--- src/rtl/seq_digit_mac_if.sv ---
// Operand/result bundle for seq_digit_mac: master drives operands and control,
// slave returns status, product and accumulator.
interface seq_digit_mac_if #(
   parameter int unsigned WIDTH = 8,
   parameter int unsigned ACC_W = 20
);
   logic                 start;
   logic                 acc_en;
   logic                 clear;
   logic [WIDTH-1:0]     a;
   logic [WIDTH-1:0]     b;
   logic                 busy;
   logic                 done;
   logic [2*WIDTH-1:0]   product;
   logic [ACC_W-1:0]     acc;
   logic                 acc_ovf;

   modport master (
      output start, acc_en, clear, a, b,
      input  busy, done, product, acc, acc_ovf
   );

   modport slave (
      input  start, acc_en, clear, a, b,
      output busy, done, product, acc, acc_ovf
   );
endinterface

--- src/rtl/seq_digit_mac.sv ---
// Sequential digit-serial multiplier feeding a wrapping accumulator (MAC stage).
// One DIGIT x DIGIT partial product is summed per cycle over all N*N digit pairs.
module seq_digit_mac #(
   parameter int unsigned WIDTH = 8,
   parameter int unsigned DIGIT = 2,
   parameter int unsigned ACC_W = 20
) (
   input logic            clk,
   input logic            rst,
   seq_digit_mac_if.slave bus
);
   localparam int unsigned N     = WIDTH / DIGIT;
   localparam int unsigned PW    = 2 * WIDTH;
   localparam int unsigned CNT_W = (N > 1) ? $clog2(N) : 1;

   typedef enum logic [1:0] {S_IDLE, S_MUL, S_ACC, S_DONE} state_t;

   state_t             state_q, state_d;
   logic [WIDTH-1:0]   a_q, a_d;
   logic [WIDTH-1:0]   b_q, b_d;
   logic               acc_en_q, acc_en_d;
   logic [CNT_W-1:0]   i_q, i_d;
   logic [CNT_W-1:0]   j_q, j_d;
   logic [PW-1:0]      product_q, product_d;
   logic [ACC_W-1:0]   acc_q, acc_d;
   logic               acc_ovf_q, acc_ovf_d;
   logic               busy_q, busy_d;
   logic               done_q, done_d;

   logic [DIGIT-1:0]   a_dig_c;
   logic [DIGIT-1:0]   b_dig_c;
   logic [PW-1:0]      part_c;
   logic [ACC_W:0]     acc_sum_c;
   logic               last_i_c;
   logic               last_j_c;

   // Current digit pair and its weighted partial product
   always_comb begin
      a_dig_c   = DIGIT'(a_q >> (DIGIT * 32'(i_q)));
      b_dig_c   = DIGIT'(b_q >> (DIGIT * 32'(j_q)));
      part_c    = (PW'(a_dig_c) * PW'(b_dig_c)) << (DIGIT * (32'(i_q) + 32'(j_q)));
      acc_sum_c = {1'b0, acc_q} + (ACC_W + 1)'(product_q);
      last_i_c  = (i_q == CNT_W'(N - 1));
      last_j_c  = (j_q == CNT_W'(N - 1));
   end

   always_comb begin
      state_d   = state_q;
      a_d       = a_q;
      b_d       = b_q;
      acc_en_d  = acc_en_q;
      i_d       = i_q;
      j_d       = j_q;
      product_d = product_q;
      acc_d     = acc_q;
      acc_ovf_d = acc_ovf_q;
      done_d    = 1'b0;

      case (state_q)
         S_IDLE: begin
            // Clear is applied before start so a combined request accumulates onto zero
            if (bus.clear) begin
               acc_d     = '0;
               acc_ovf_d = 1'b0;
            end
            if (bus.start) begin
               a_d       = bus.a;
               b_d       = bus.b;
               acc_en_d  = bus.acc_en;
               product_d = '0;
               i_d       = '0;
               j_d       = '0;
               state_d   = S_MUL;
            end
         end
         S_MUL: begin
            product_d = product_q + part_c;
            if (last_j_c) begin
               j_d = '0;
               if (last_i_c) begin
                  i_d     = '0;
                  state_d = S_ACC;
               end else begin
                  i_d = i_q + CNT_W'(1);
               end
            end else begin
               j_d = j_q + CNT_W'(1);
            end
         end
         S_ACC: begin
            if (acc_en_q) begin
               acc_d = acc_sum_c[ACC_W-1:0];
               if (acc_sum_c[ACC_W]) begin
                  acc_ovf_d = 1'b1;
               end
            end else begin
               acc_d = ACC_W'(product_q);
            end
            done_d  = 1'b1;
            state_d = S_DONE;
         end
         S_DONE: begin
            state_d = S_IDLE;
         end
         default: begin
            state_d = S_IDLE;
         end
      endcase

      busy_d = (state_d != S_IDLE);
   end

   always_ff @(posedge clk or posedge rst) begin
      if (rst) begin
         state_q   <= S_IDLE;
         a_q       <= '0;
         b_q       <= '0;
         acc_en_q  <= 1'b0;
         i_q       <= '0;
         j_q       <= '0;
         product_q <= '0;
         acc_q     <= '0;
         acc_ovf_q <= 1'b0;
         busy_q    <= 1'b0;
         done_q    <= 1'b0;
      end else begin
         state_q   <= state_d;
         a_q       <= a_d;
         b_q       <= b_d;
         acc_en_q  <= acc_en_d;
         i_q       <= i_d;
         j_q       <= j_d;
         product_q <= product_d;
         acc_q     <= acc_d;
         acc_ovf_q <= acc_ovf_d;
         busy_q    <= busy_d;
         done_q    <= done_d;
      end
   end

   assign bus.busy    = busy_q;
   assign bus.done    = done_q;
   assign bus.product = product_q;
   assign bus.acc     = acc_q;
   assign bus.acc_ovf = acc_ovf_q;
endmodule
--- src/flat_wrapper.sv ---
// flat-port wrapper written by rule: the top's interface ports become plain ports
module seq_digit_mac_flat 
#(
   parameter int unsigned WIDTH = 8,
   parameter int unsigned DIGIT = 2,
   parameter int unsigned ACC_W = 20
)
  (clk, rst, bus_start, bus_acc_en, bus_clear, bus_a, bus_b, bus_busy, bus_done, bus_product, bus_acc, bus_acc_ovf);
  seq_digit_mac_if #(.WIDTH(WIDTH), .ACC_W(ACC_W)) bus_i ();
  input logic clk;
  input logic rst;
  input wire logic [$bits(bus_i.start)-1:0] bus_start;
  input wire logic [$bits(bus_i.acc_en)-1:0] bus_acc_en;
  input wire logic [$bits(bus_i.clear)-1:0] bus_clear;
  input wire logic [$bits(bus_i.a)-1:0] bus_a;
  input wire logic [$bits(bus_i.b)-1:0] bus_b;
  output wire logic [$bits(bus_i.busy)-1:0] bus_busy;
  output wire logic [$bits(bus_i.done)-1:0] bus_done;
  output wire logic [$bits(bus_i.product)-1:0] bus_product;
  output wire logic [$bits(bus_i.acc)-1:0] bus_acc;
  output wire logic [$bits(bus_i.acc_ovf)-1:0] bus_acc_ovf;
  assign bus_i.start = bus_start;
  assign bus_i.acc_en = bus_acc_en;
  assign bus_i.clear = bus_clear;
  assign bus_i.a = bus_a;
  assign bus_i.b = bus_b;
  assign bus_busy = bus_i.busy;
  assign bus_done = bus_i.done;
  assign bus_product = bus_i.product;
  assign bus_acc = bus_i.acc;
  assign bus_acc_ovf = bus_i.acc_ovf;
  seq_digit_mac #(.WIDTH(WIDTH), .DIGIT(DIGIT), .ACC_W(ACC_W)) u_core (.clk(clk), .rst(rst), .bus(bus_i));
endmodule
--- config.mk ---
export PLATFORM = asap7
export DESIGN_NAME = seq_digit_mac_flat
export DESIGN_NICKNAME = d
export VERILOG_FILES = /design/src/rtl/seq_digit_mac_if.sv /design/src/rtl/seq_digit_mac.sv /design/src/flat_wrapper.sv
export SDC_FILE = /design/constraint.sdc
export NUM_CORES = 1
export LEC_CHECK = 0
export BUFFER_PORTS_ARGS = -buffer_cell BUFx2_ASAP7_75t_R
export CAP_MARGIN = 40
export CORE_MARGIN = 2
export CORE_UTILIZATION = 38
export CORNER = TC
export CTS_CLUSTER_SIZE = 12
export DETAILED_ROUTE_END_ITERATION = 16
export PLACE_DENSITY = 0.58
export RECOVER_POWER = 100
export SYNTH_ARGS = -nofsm -noshare
export SYNTH_HDL_FRONTEND = slang
export SYNTH_SLANG_ARGS = --single-unit
--- constraint.sdc ---
# times in ps, capacitances in fF
create_clock -name clk -period 1531 [get_ports clk]
set_input_delay 153.1 -clock clk [delete_from_list [all_inputs] [get_ports clk]]
set_output_delay 153.1 -clock clk [all_outputs]
set_load 3 [all_outputs]
* Yosys cells after proc, flatten, opt, wreduce, memory -nomap -nowiden
Cells that the tools add are included.
** Cells by class
- Equal/unequal tests :: 10
- Mux-type cells :: 20
- Bitwise logic cells :: 0
- Shift operators :: 3
- Reductions and logical operators :: 9
- Div/mod/pow operators :: 0
- Add/subtract/negate cells :: 5
- $lt $le $gt $ge :: 0
- $mul :: 1
** Operators by type and width (count)
- 20-bit 2-to-1 mux :: 2
- 20-bit case mux with 2 select lines :: 1
- 16-bit case mux with 2 select lines :: 1
- 4-bit by 32-bit left shift with 16-bit output :: 1
- 20-bit by 16-bit adder with 21-bit output :: 1
- 16-bit adder :: 1
- 16-bit 2-to-1 mux :: 1
- 8-bit by 3-bit right shift with 2-bit output :: 2
- 2-bit 2-to-1 mux :: 7
- 2-bit equality test, second input constant :: 4
- 2-bit case mux with 2 select lines :: 2
- 2-bit case mux with 4 select lines :: 1
- 2-bit by 1-bit != test with 1-bit output, second input constant :: 3
- 2-bit AND reduction :: 3
- 2-bit nonzero test :: 3
- 2-bit by 1-bit adder with 2-bit output, second input constant :: 2
- 2-bit by 2-bit multiplier with 4-bit output :: 1
- 1-bit 2-to-1 mux :: 4
- 2-bit != test, second input constant :: 2
- 4-bit AND reduction :: 1
- 2-bit by 2-bit adder with 3-bit output :: 1
- 3-bit AND reduction :: 1
- 2-bit by 1-bit equality test with 1-bit output, second input constant :: 1
- 2-bit zero test :: 1
- 1-bit case mux with 2 select lines :: 1
** Storage, ports and cells
- Input bits :: 21
- Bits in latches :: 0
- Bits in registers :: 62
- Memories kept :: 0
- Memory bits (read-only) :: 0
- Bits in writable memories :: 0
- Word-level logic and storage cells :: 59

* Logic depth before layout (Yosys ltp)
Gate-level depths: netlist of run 1.
- Word-level depth :: 5
- Mapped depth :: 18
- Gate-level depth less buffers :: 16

* Worst setup path before layout of run 1
No wires, ideal clock.
- Kind :: register to register
- Start point :: register u_core.i_q[1]
- End point :: register u_core.product_q[14] (netlist: u_core.bus.product[14])
- Setup time :: 19.6 ps
- Period minus slack after synthesis :: 573.3 ps
- Cell stages (with the launch flop) :: 18
- Setup slack :: 957.7 ps
- Arrival time :: 553.7 ps
- Cell sequence :: DFFASRHQNx1 -> INVx3 -> FAx1 -> BUFx3 -> NAND2x1 -> OR3x1 -> NOR2x1 -> FAx1 -> OA21x2 -> AO221x1 -> OA21x2 -> AO22x2 -> AO31x2 -> AO21x2 -> AO21x1 -> AND5x1 -> OR3x1 -> AO21x1
** On the way
- Longest elaborated chain between the ends :: 5
- Elaborated cells on any way between the ends :: 6
- Those cells by class :: add/sub (2); mul (1); shift (2); mux (1)
** Ends and longest elaborated chain
- start: declaration :: RTL line seq_digit_mac.sv:22 : logic [CNT_W-1:0] i_q, i_d;
- start signal: assignment :: RTL line seq_digit_mac.sv:131 : i_q <= i_d;
- 8-bit by 3-bit right shift with 2-bit output :: RTL line seq_digit_mac.sv:39 : a_dig_c = DIGIT'(a_q >> (DIGIT * 32'(i_q)));
- 2-bit by 2-bit multiplier with 4-bit output :: RTL line seq_digit_mac.sv:41 : part_c = (PW'(a_dig_c) * PW'(b_dig_c)) << (DIGIT * (32'(i_q) + 32'(j_q)));
- 4-bit by 32-bit left shift with 16-bit output (*) :: RTL line seq_digit_mac.sv:41
- 16-bit adder (*) :: RTL line seq_digit_mac.sv:77 : product_d = product_q + part_c;
- 16-bit case mux with 2 select lines (*) :: RTL line seq_digit_mac.sv:59 : case (state_q)
- end signal: assignment :: RTL line seq_digit_mac.sv:133 : product_q <= product_d;
- end: declaration :: RTL line seq_digit_mac.sv:24 : logic [PW-1:0] product_q, product_d;
Mark *: on every way between the ends. The rest lies on a longest branch, timed or not.
A chain may end at the register's enable or synchronous reset.

* Final worst setup path of run 1
- Start point :: register u_core.j_q[1]
- End point :: register u_core.product_q[14] (netlist: u_core.bus.product[14])
** On the way
- Longest elaborated chain between the ends :: 5
- Elaborated cells on any way between the ends :: 6
- Those cells by class :: add/sub (2); mul (1); shift (2); mux (1)
** Ends and longest elaborated chain
- start: declaration :: RTL line seq_digit_mac.sv:23 : logic [CNT_W-1:0] j_q, j_d;
- start signal: assignment :: RTL line seq_digit_mac.sv:132 : j_q <= j_d;
- 8-bit by 3-bit right shift with 2-bit output :: RTL line seq_digit_mac.sv:40 : b_dig_c = DIGIT'(b_q >> (DIGIT * 32'(j_q)));
- 2-bit by 2-bit multiplier with 4-bit output :: RTL line seq_digit_mac.sv:41
- 4-bit by 32-bit left shift with 16-bit output (*) :: RTL line seq_digit_mac.sv:41
- 16-bit adder (*) :: RTL line seq_digit_mac.sv:77
- 16-bit case mux with 2 select lines (*) :: RTL line seq_digit_mac.sv:59
Marks and branches as above.

==> results of run 1 <==
[power by group through the flow]
stage	clock network (mW)	logic, mW	registers (mW)
6_report	0.0377	0.348	0.112
5_1_grt	0.0404	0.365	0.115
4_1_cts	0.0383	0.349	0.113
3_5_place_dp	0	0.348	0.114
3_3_place_gp	0	0.345	0.114
2_1_floorplan	0	0.348	0.0906
[worst register-to-register path, delay by kind of cell, from the launching register on]
kind / cells / stage delay, ps
buf+inv: 1 / 54
compound gates: 8 / 234
fa+ha+maj: 2 / 242
simple gates: 5 / 175
flops: 1 / 90
[cell type report]
cell class | count | area [um^2] | share of cell area [%]
Tap cell | 104 | 3.03 | 3.45
Multi-Input combinational cell | 428 | 49.7 | 56.6
Clock buffer | 14 | 1.62 | 1.84
Inverter | 58 | 2.61 | 2.97
Tie cell | 62 | 2.71 | 3.09
Timing Repair Buffer | 62 | 4.52 | 5.14
Sequential cell | 62 | 23.5 | 26.7
Clock inverter | 2 | 0.160 | 0.183
[registers in the layout (all words and copies together) (netlist names), 2 cells and up]
register            count
u_core.state_q          2
u_core.bus.product     16
u_core.b_q              8
u_core.bus.acc         20
u_core.a_q              8
u_core.j_q              2
u_core.i_q              2
[per-stage QoR]
step / util (%) / hold slack, ps / std cells / cell area [um^2]
after floorplan: - / 56.1 / 648 / 82.0
after global placement: 42.7 / 58.2 / 775 / 86.1
after detailed placement: 42.9 / 59.0 / 776 / 86.5
after CTS: 43.8 / 58.7 / 792 / 88.2
after global routing: 43.6 / 60.4 / 792 / 87.9
final: 43.6 / 57.9 / 792 / 87.9
[worst paths after layout]
check	start	to	slack, ps	cells after the start
min	u_core.bus.acc_ovf	u_core.bus.acc_ovf	58	1
max in group asynchronous	rst	u_core.bus.product[8]	1274	4
max reg2reg	u_core.j_q[1]	u_core.bus.product[14]	719	16
min in group asynchronous	rst	u_core.bus.acc[18]	126	3
max	u_core.j_q[1]	u_core.bus.product[14]	719	16
min reg2reg	u_core.bus.acc_ovf	u_core.bus.acc_ovf	58	1
[layer usage]
layer	routed length, um	global-route usage (%)	vias up	part of all wire (%)
M7	0	0	-	0
M6	0	0	0	0
M5	34	1.28	0	1.9
M4	136	2.08	49	7.6
M3	888	12.8	244	50
M2	724	14.3	3331	41
M1	-	-	2171	-
[cells by family (layout without fill, tap and decap cells)]
logic type | Yosys count | after routing | share of synthesized area [%]
compound gates | 176 | 176 | 27.3
buf+inv | 96 | 136 | 7.59
flops | 62 | 62 | 29.6
other cells | 1 | 62 | 0.0551
simple gates | 176 | 176 | 20.6
xor+xnor | 52 | 52 | 10.6
fa+ha+maj | 24 | 24 | 4.25
[synth_stat cells (all sizes together) (11+ instances only)]
| master | n |
|---|---|
| BUF | 38 |
| AO21 | 38 |
| MAJ | 21 |
| NAND2 | 41 |
| AND2 | 30 |
| OR3 | 32 |
| INV | 58 |
| OR2 | 22 |
| DFFASRHQN | 62 |
| NOR2 | 13 |
| OA21 | 35 |
| AO22 | 11 |
| AO32 | 17 |
| XNOR2 | 49 |
| OAI21 | 21 |
| AND3 | 18 |
==> flow_summary.ini, run 1 <==
[flow_run]
maxCapViolations = 0

[power_and_ir_drop]
p_clk_share_pct = 7.6
pwr-share-seq_pct = 22.5
power.total_uw = 498
leakage_nw = 67.4
p_int_uw = 266
combPwrFrac_pct = 69.9
vdd.ir_drop.worst_uv = 1420
p_sw_share_pct = 46.5
power.density_nw_per_um2 = 5660
power_switching_uw = 231

[run_status]
status = finished clean

[global_routing]
grt_pass1_wl_um = 2790
grt_pass1_vias = 5349
overflow = 0
grt_max_degree = 36
grtUsageTotal_pct = 6.27

[layout]
n_fill_cell = 1042
diodes = 0
areaGrowthSynthToFinish_pct = 10.8
drive_gt1_share_pct = 40.6
layout_commonest_cell = BUFx2
nets = 707
final_cell_mix = BUFx2 (64), DFFASRHQNx1 (62), TIEHIx1 (62)

[critical_path]
cp_slowest_cell = FAx1
path_cells = INVx1 -> FAx1 -> NAND2x1 -> OR3x1 -> NOR2x1 -> FAx1 -> OA21x2 -> AO221x1 -> OA21x2 -> AO22x1 -> AO31x2 -> AO21x1 -> AO21x1 -> AND5x1 -> OR3x1 -> AO21x1
cp_max_fo = 10
crit_path_end_kind = register
start_kind = register
path_class = reg -> reg
critPathMaxStageDelay_ps = 186
critPathBufInv = 1
cp_common_cell = AO21x1
crit_arrival_ps = 858
critPathTopFamily = adder cells
crit_required_ps = 1577

[floorplanning]
core_area_um2 = 202
start_util_pct = 39.3
die_x_um = 18.4
boundaryPins = 60
fp.dieH_um = 18.4
rows = 52
die-area_um2 = 340

[drt]
avgRoutedWirePerCell_um = 2.25
firstDrtPassIters = 3
drtIter0Drc = 142
vias = 5795
drc = 0
ant_nets = 0
wirelength_um = 1790
avgViaCountPerCell = 7.32

[sta]
period_minus_slack_ps = 812
rsz0062_at_grt = no
finClkSkew_ps = 3.91
fmax_ghz = 1.23
timing.final.ws_setup_ps = 719
tns_ps = 0
relSlewSlack_pct = 27.0
worst_pin_slew_ps = 234
slew_violations = 0
finalSetupViolCount = 0
hold_viol = 0
period_share_pct = 53.0

[placement]
dp_hpwl_um = 1340
dp_slack_ps = 773
place.gp.congestion = 0.549
port_buffers = 59

[clock_tree]
ctsHoldBuffers = 0
clk_pin_slew_worst_paths_ps = 21
cts_tree = done
root_buffer = BUFx4
ctsResizeCount = 0
numCtsBuffers = 9
cts_setup_buffers = 0
clock-sinks = 62
h-tree-depth = 3
clockBufferDepth = 2
clk_latency_ps = 63

[synth]
synth_top_area_cell = DFFASRHQNx1
synth_area_um2 = 79.3
synth_area_per_cell_um2 = 0.135
netlist.area_leader.share_pct = 29.6
ys_types = 47
ys_ff_latch = 62
synth_cells = 587
ys_warn_count = 1
synth-async-reset-ratio_pct = 100
yosysSeqAreaShare_pct = 29.6
synth_ff_type = DFFASRHQNx1
synth.area.top_cells = DFFASRHQNx1 (30%), XNOR2x2 (9.3%), NAND2x1 (4.5%), OA21x2 (4.5%), AO21x1 (4.0%)

[min_path]
hold_path_class = reg -> reg
Note: power is estimated with default switching activity, not from simulation.
==> run 2: changes to the inputs <==
- ABC_AREA: unset -> 1
- PLACE_DENSITY: 0.58 -> 0.6
- clock period: 1531 -> 676 ps (I/O delays scaled with it)
==> run 2 against run 1 <==
Compared with the run above: global-route usage is essentially flat; critical path type unchanged; design area is 7.0% higher; worst hold slack worse by 35 ps.
==> flow_summary.ini, run 2 <==
[placement]
port_buffers = 59
dp_slack_ps = 118
place.gp.congestion = 0.579
dp_hpwl_um = 1480

[global_routing]
global_route.usage.m4_pct = 1.83
busiest_layer = M2
grt_pass1_vias = 5496
overflow = 0
grt_use_m3_pct = 12.5
grt_max_degree = 40
grt_pass1_wl_um = 2900
grtUsageTotal_pct = 6.24
use_m2_pct = 14.7

[sta]
finalSetupViolCount = 0
relSlewSlack_pct = 42.9
period_minus_slack_ps = 596
finClkSkew_ps = 3.98
hold_viol = 0
period_share_pct = 88.2
fmax_ghz = 1.68
timing.final.ws_setup_ps = 80.1
slew_violations = 0
worst_pin_slew_ps = 183
rsz0062_at_grt = no
tns_ps = 0

[layout]
areaGrowthSynthToFinish_pct = 11.4
final_cell_mix = NOR2x1 (91), INVx1 (88), AO21x1 (67), OAI21x1 (67), BUFx2 (66)
diodes = 0
multi_input_area_um2 = 53.7
fin_util_pct = 43.4
ff_latch_area_um2 = 23.5
nets = 814
layout_commonest_cell = NOR2x1
drive_gt1_share_pct = 22.4
n_fill_cell = 1180
largest_register_ff_count = 20

[synth]
synth_ff_type = DFFASRHQNx1
synth_top_area_cell = DFFASRHQNx1
synth.area.top_cells = DFFASRHQNx1 (28%), NOR2x1 (9.4%), OAI21x1 (9.3%), AO21x1 (6.9%), AOI21x1 (6.5%)
synth_area_um2 = 84.4
netlist.area_leader.share_pct = 27.8
synth_cells = 683
yosysSeqAreaShare_pct = 27.8
ys_types = 39
yosysMostFrequentCell = NOR2x1
ys_ff_latch = 62
ys_warn_count = 1
synth_common_cells = NOR2x1 (91), INVx1 (86), AO21x1 (67), OAI21x1 (67), DFFASRHQNx1 (62)
synth_area_per_cell_um2 = 0.124
synth-async-reset-ratio_pct = 100

[clock_tree]
clock-sinks = 62
ctsResizeCount = 0
root_buffer = BUFx4
ctsHoldBuffers = 0
cts_tree = done
clk_latency_ps = 63
h-tree-depth = 3
clockBufferDepth = 2
numCtsBuffers = 9
cts_setup_buffers = 0
clk_pin_slew_worst_paths_ps = 22

[critical_path]
cp_max_fo = 11
path_class = reg -> reg
startpoint = u_core.j_q[1]
start_kind = register
crit_path_end_kind = register
crit_arrival_ps = 641
crit_required_ps = 722
r2r_cells = 13
r2r_start = u_core.j_q[1]

[power_and_ir_drop]
power.density_nw_per_um2 = 10500
power_switching_uw = 550
p_int_uw = 438
leakage_nw = 69.2
p_sw_share_pct = 55.6
combPwrFrac_pct = 71.1
pwr-share-seq_pct = 20.6
p_clk_share_pct = 8.3
vdd.ir_drop.worst_uv = 2900

[floorplanning]
boundaryPins = 60
rows = 54
start_util_pct = 39.0
fp.dieH_um = 18.9
die_x_um = 18.9
die-area_um2 = 357
core_area_um2 = 217

[drt]
avgViaCountPerCell = 6.62
drc = 0
vias = 5975
ant_nets = 0
drtIter0Drc = 164
wirelength_um = 1830
avgRoutedWirePerCell_um = 2.03
firstDrtPassIters = 4

[min_path]
holdPathStages = 2
hold_path_class = in -> reg
hold_path_startpoint = bus_a[5]

[run_status]
status = finished clean

[flow_run]
maxCapViolations = 0
==> run 2: per-layer routing <==
| metal | vias up | routed length [um] |
|---|---|---|
| M6 | 0 | 0 |
| M1 | 2372 | - |
| M7 | - | 0 |
| M4 | 41 | 127 |
| M3 | 232 | 887 |
| M2 | 3330 | 776 |
| M5 | 0 | 40 |
==> run 2: worst max-delay path: stages (launching register included) <==
cell and delay, ps:
DFFASRHQNx1 100, INVx1 63, FAx1 55, BUFx2 48, INVx1 64, NAND3x1 47
AOI21x1 24, XOR2x2 51, NOR3x1 29, AOI21x1 20, OAI21x1 24, AOI21x1 23
OAI21x1 14, OAI21x1 16
==> run 2: final cells by class <==
type / instances / share of cell area (%)
Tie cell: 62 / 2.88
Sequential cell: 62 / 25.0
Multi-Input combinational cell: 492 / 57.1
Clock buffer: 13 / 1.53
Clock inverter: 2 / 0.202
Inverter: 96 / 4.74
Timing Repair Buffer: 67 / 5.24
Tap cell: 108 / 3.35
==> run 2: stage by stage <==
step                area, um^2  cells  hold WS [ps]  power, mW
CTS                       94.4    902          19.7      0.999
global route              94.0    902          17.2       1.03
floorplan                 87.1    744          61.0      0.842
detailed placement        92.8    887          65.6      0.916
global placement          92.5    886          65.1      0.914
finish                    94.0    902          22.6      0.988
==> run 2: final timing paths <==
path / to / slack [ps]
worst max-delay path: u_core.bus.product[10] / 80
worst min-delay path: u_core.a_q[5] / 23
worst max register to register: u_core.bus.product[10] / 80
worst min register to register: u_core.bus.acc[14] / 65
max in group asynchronous: u_core.bus.product[11] / 488
min in group asynchronous: u_core.bus.acc[2] / 55
==> run 2: cells by family after synthesis <==
kind of cell / synth area share, %
AOI/OAI and AO/OA: 27.3
xor gates and xnor gates: 6.66
adders and majority gates: 1.19
buffers and inverters: 8.56
DFF: 27.8
other: 0.0518
and+or+nand+nor: 28.3
==> run 2: power groups by stage <==
stage	Clock, mW	Combinational, mW	Sequential [mW]
3_5_place_dp	0	0.708	0.208
3_3_place_gp	0	0.706	0.208
5_1_grt	0.0872	0.738	0.208
4_1_cts	0.0834	0.710	0.205
2_1_floorplan	0	0.665	0.177
6_report	0.0817	0.703	0.204
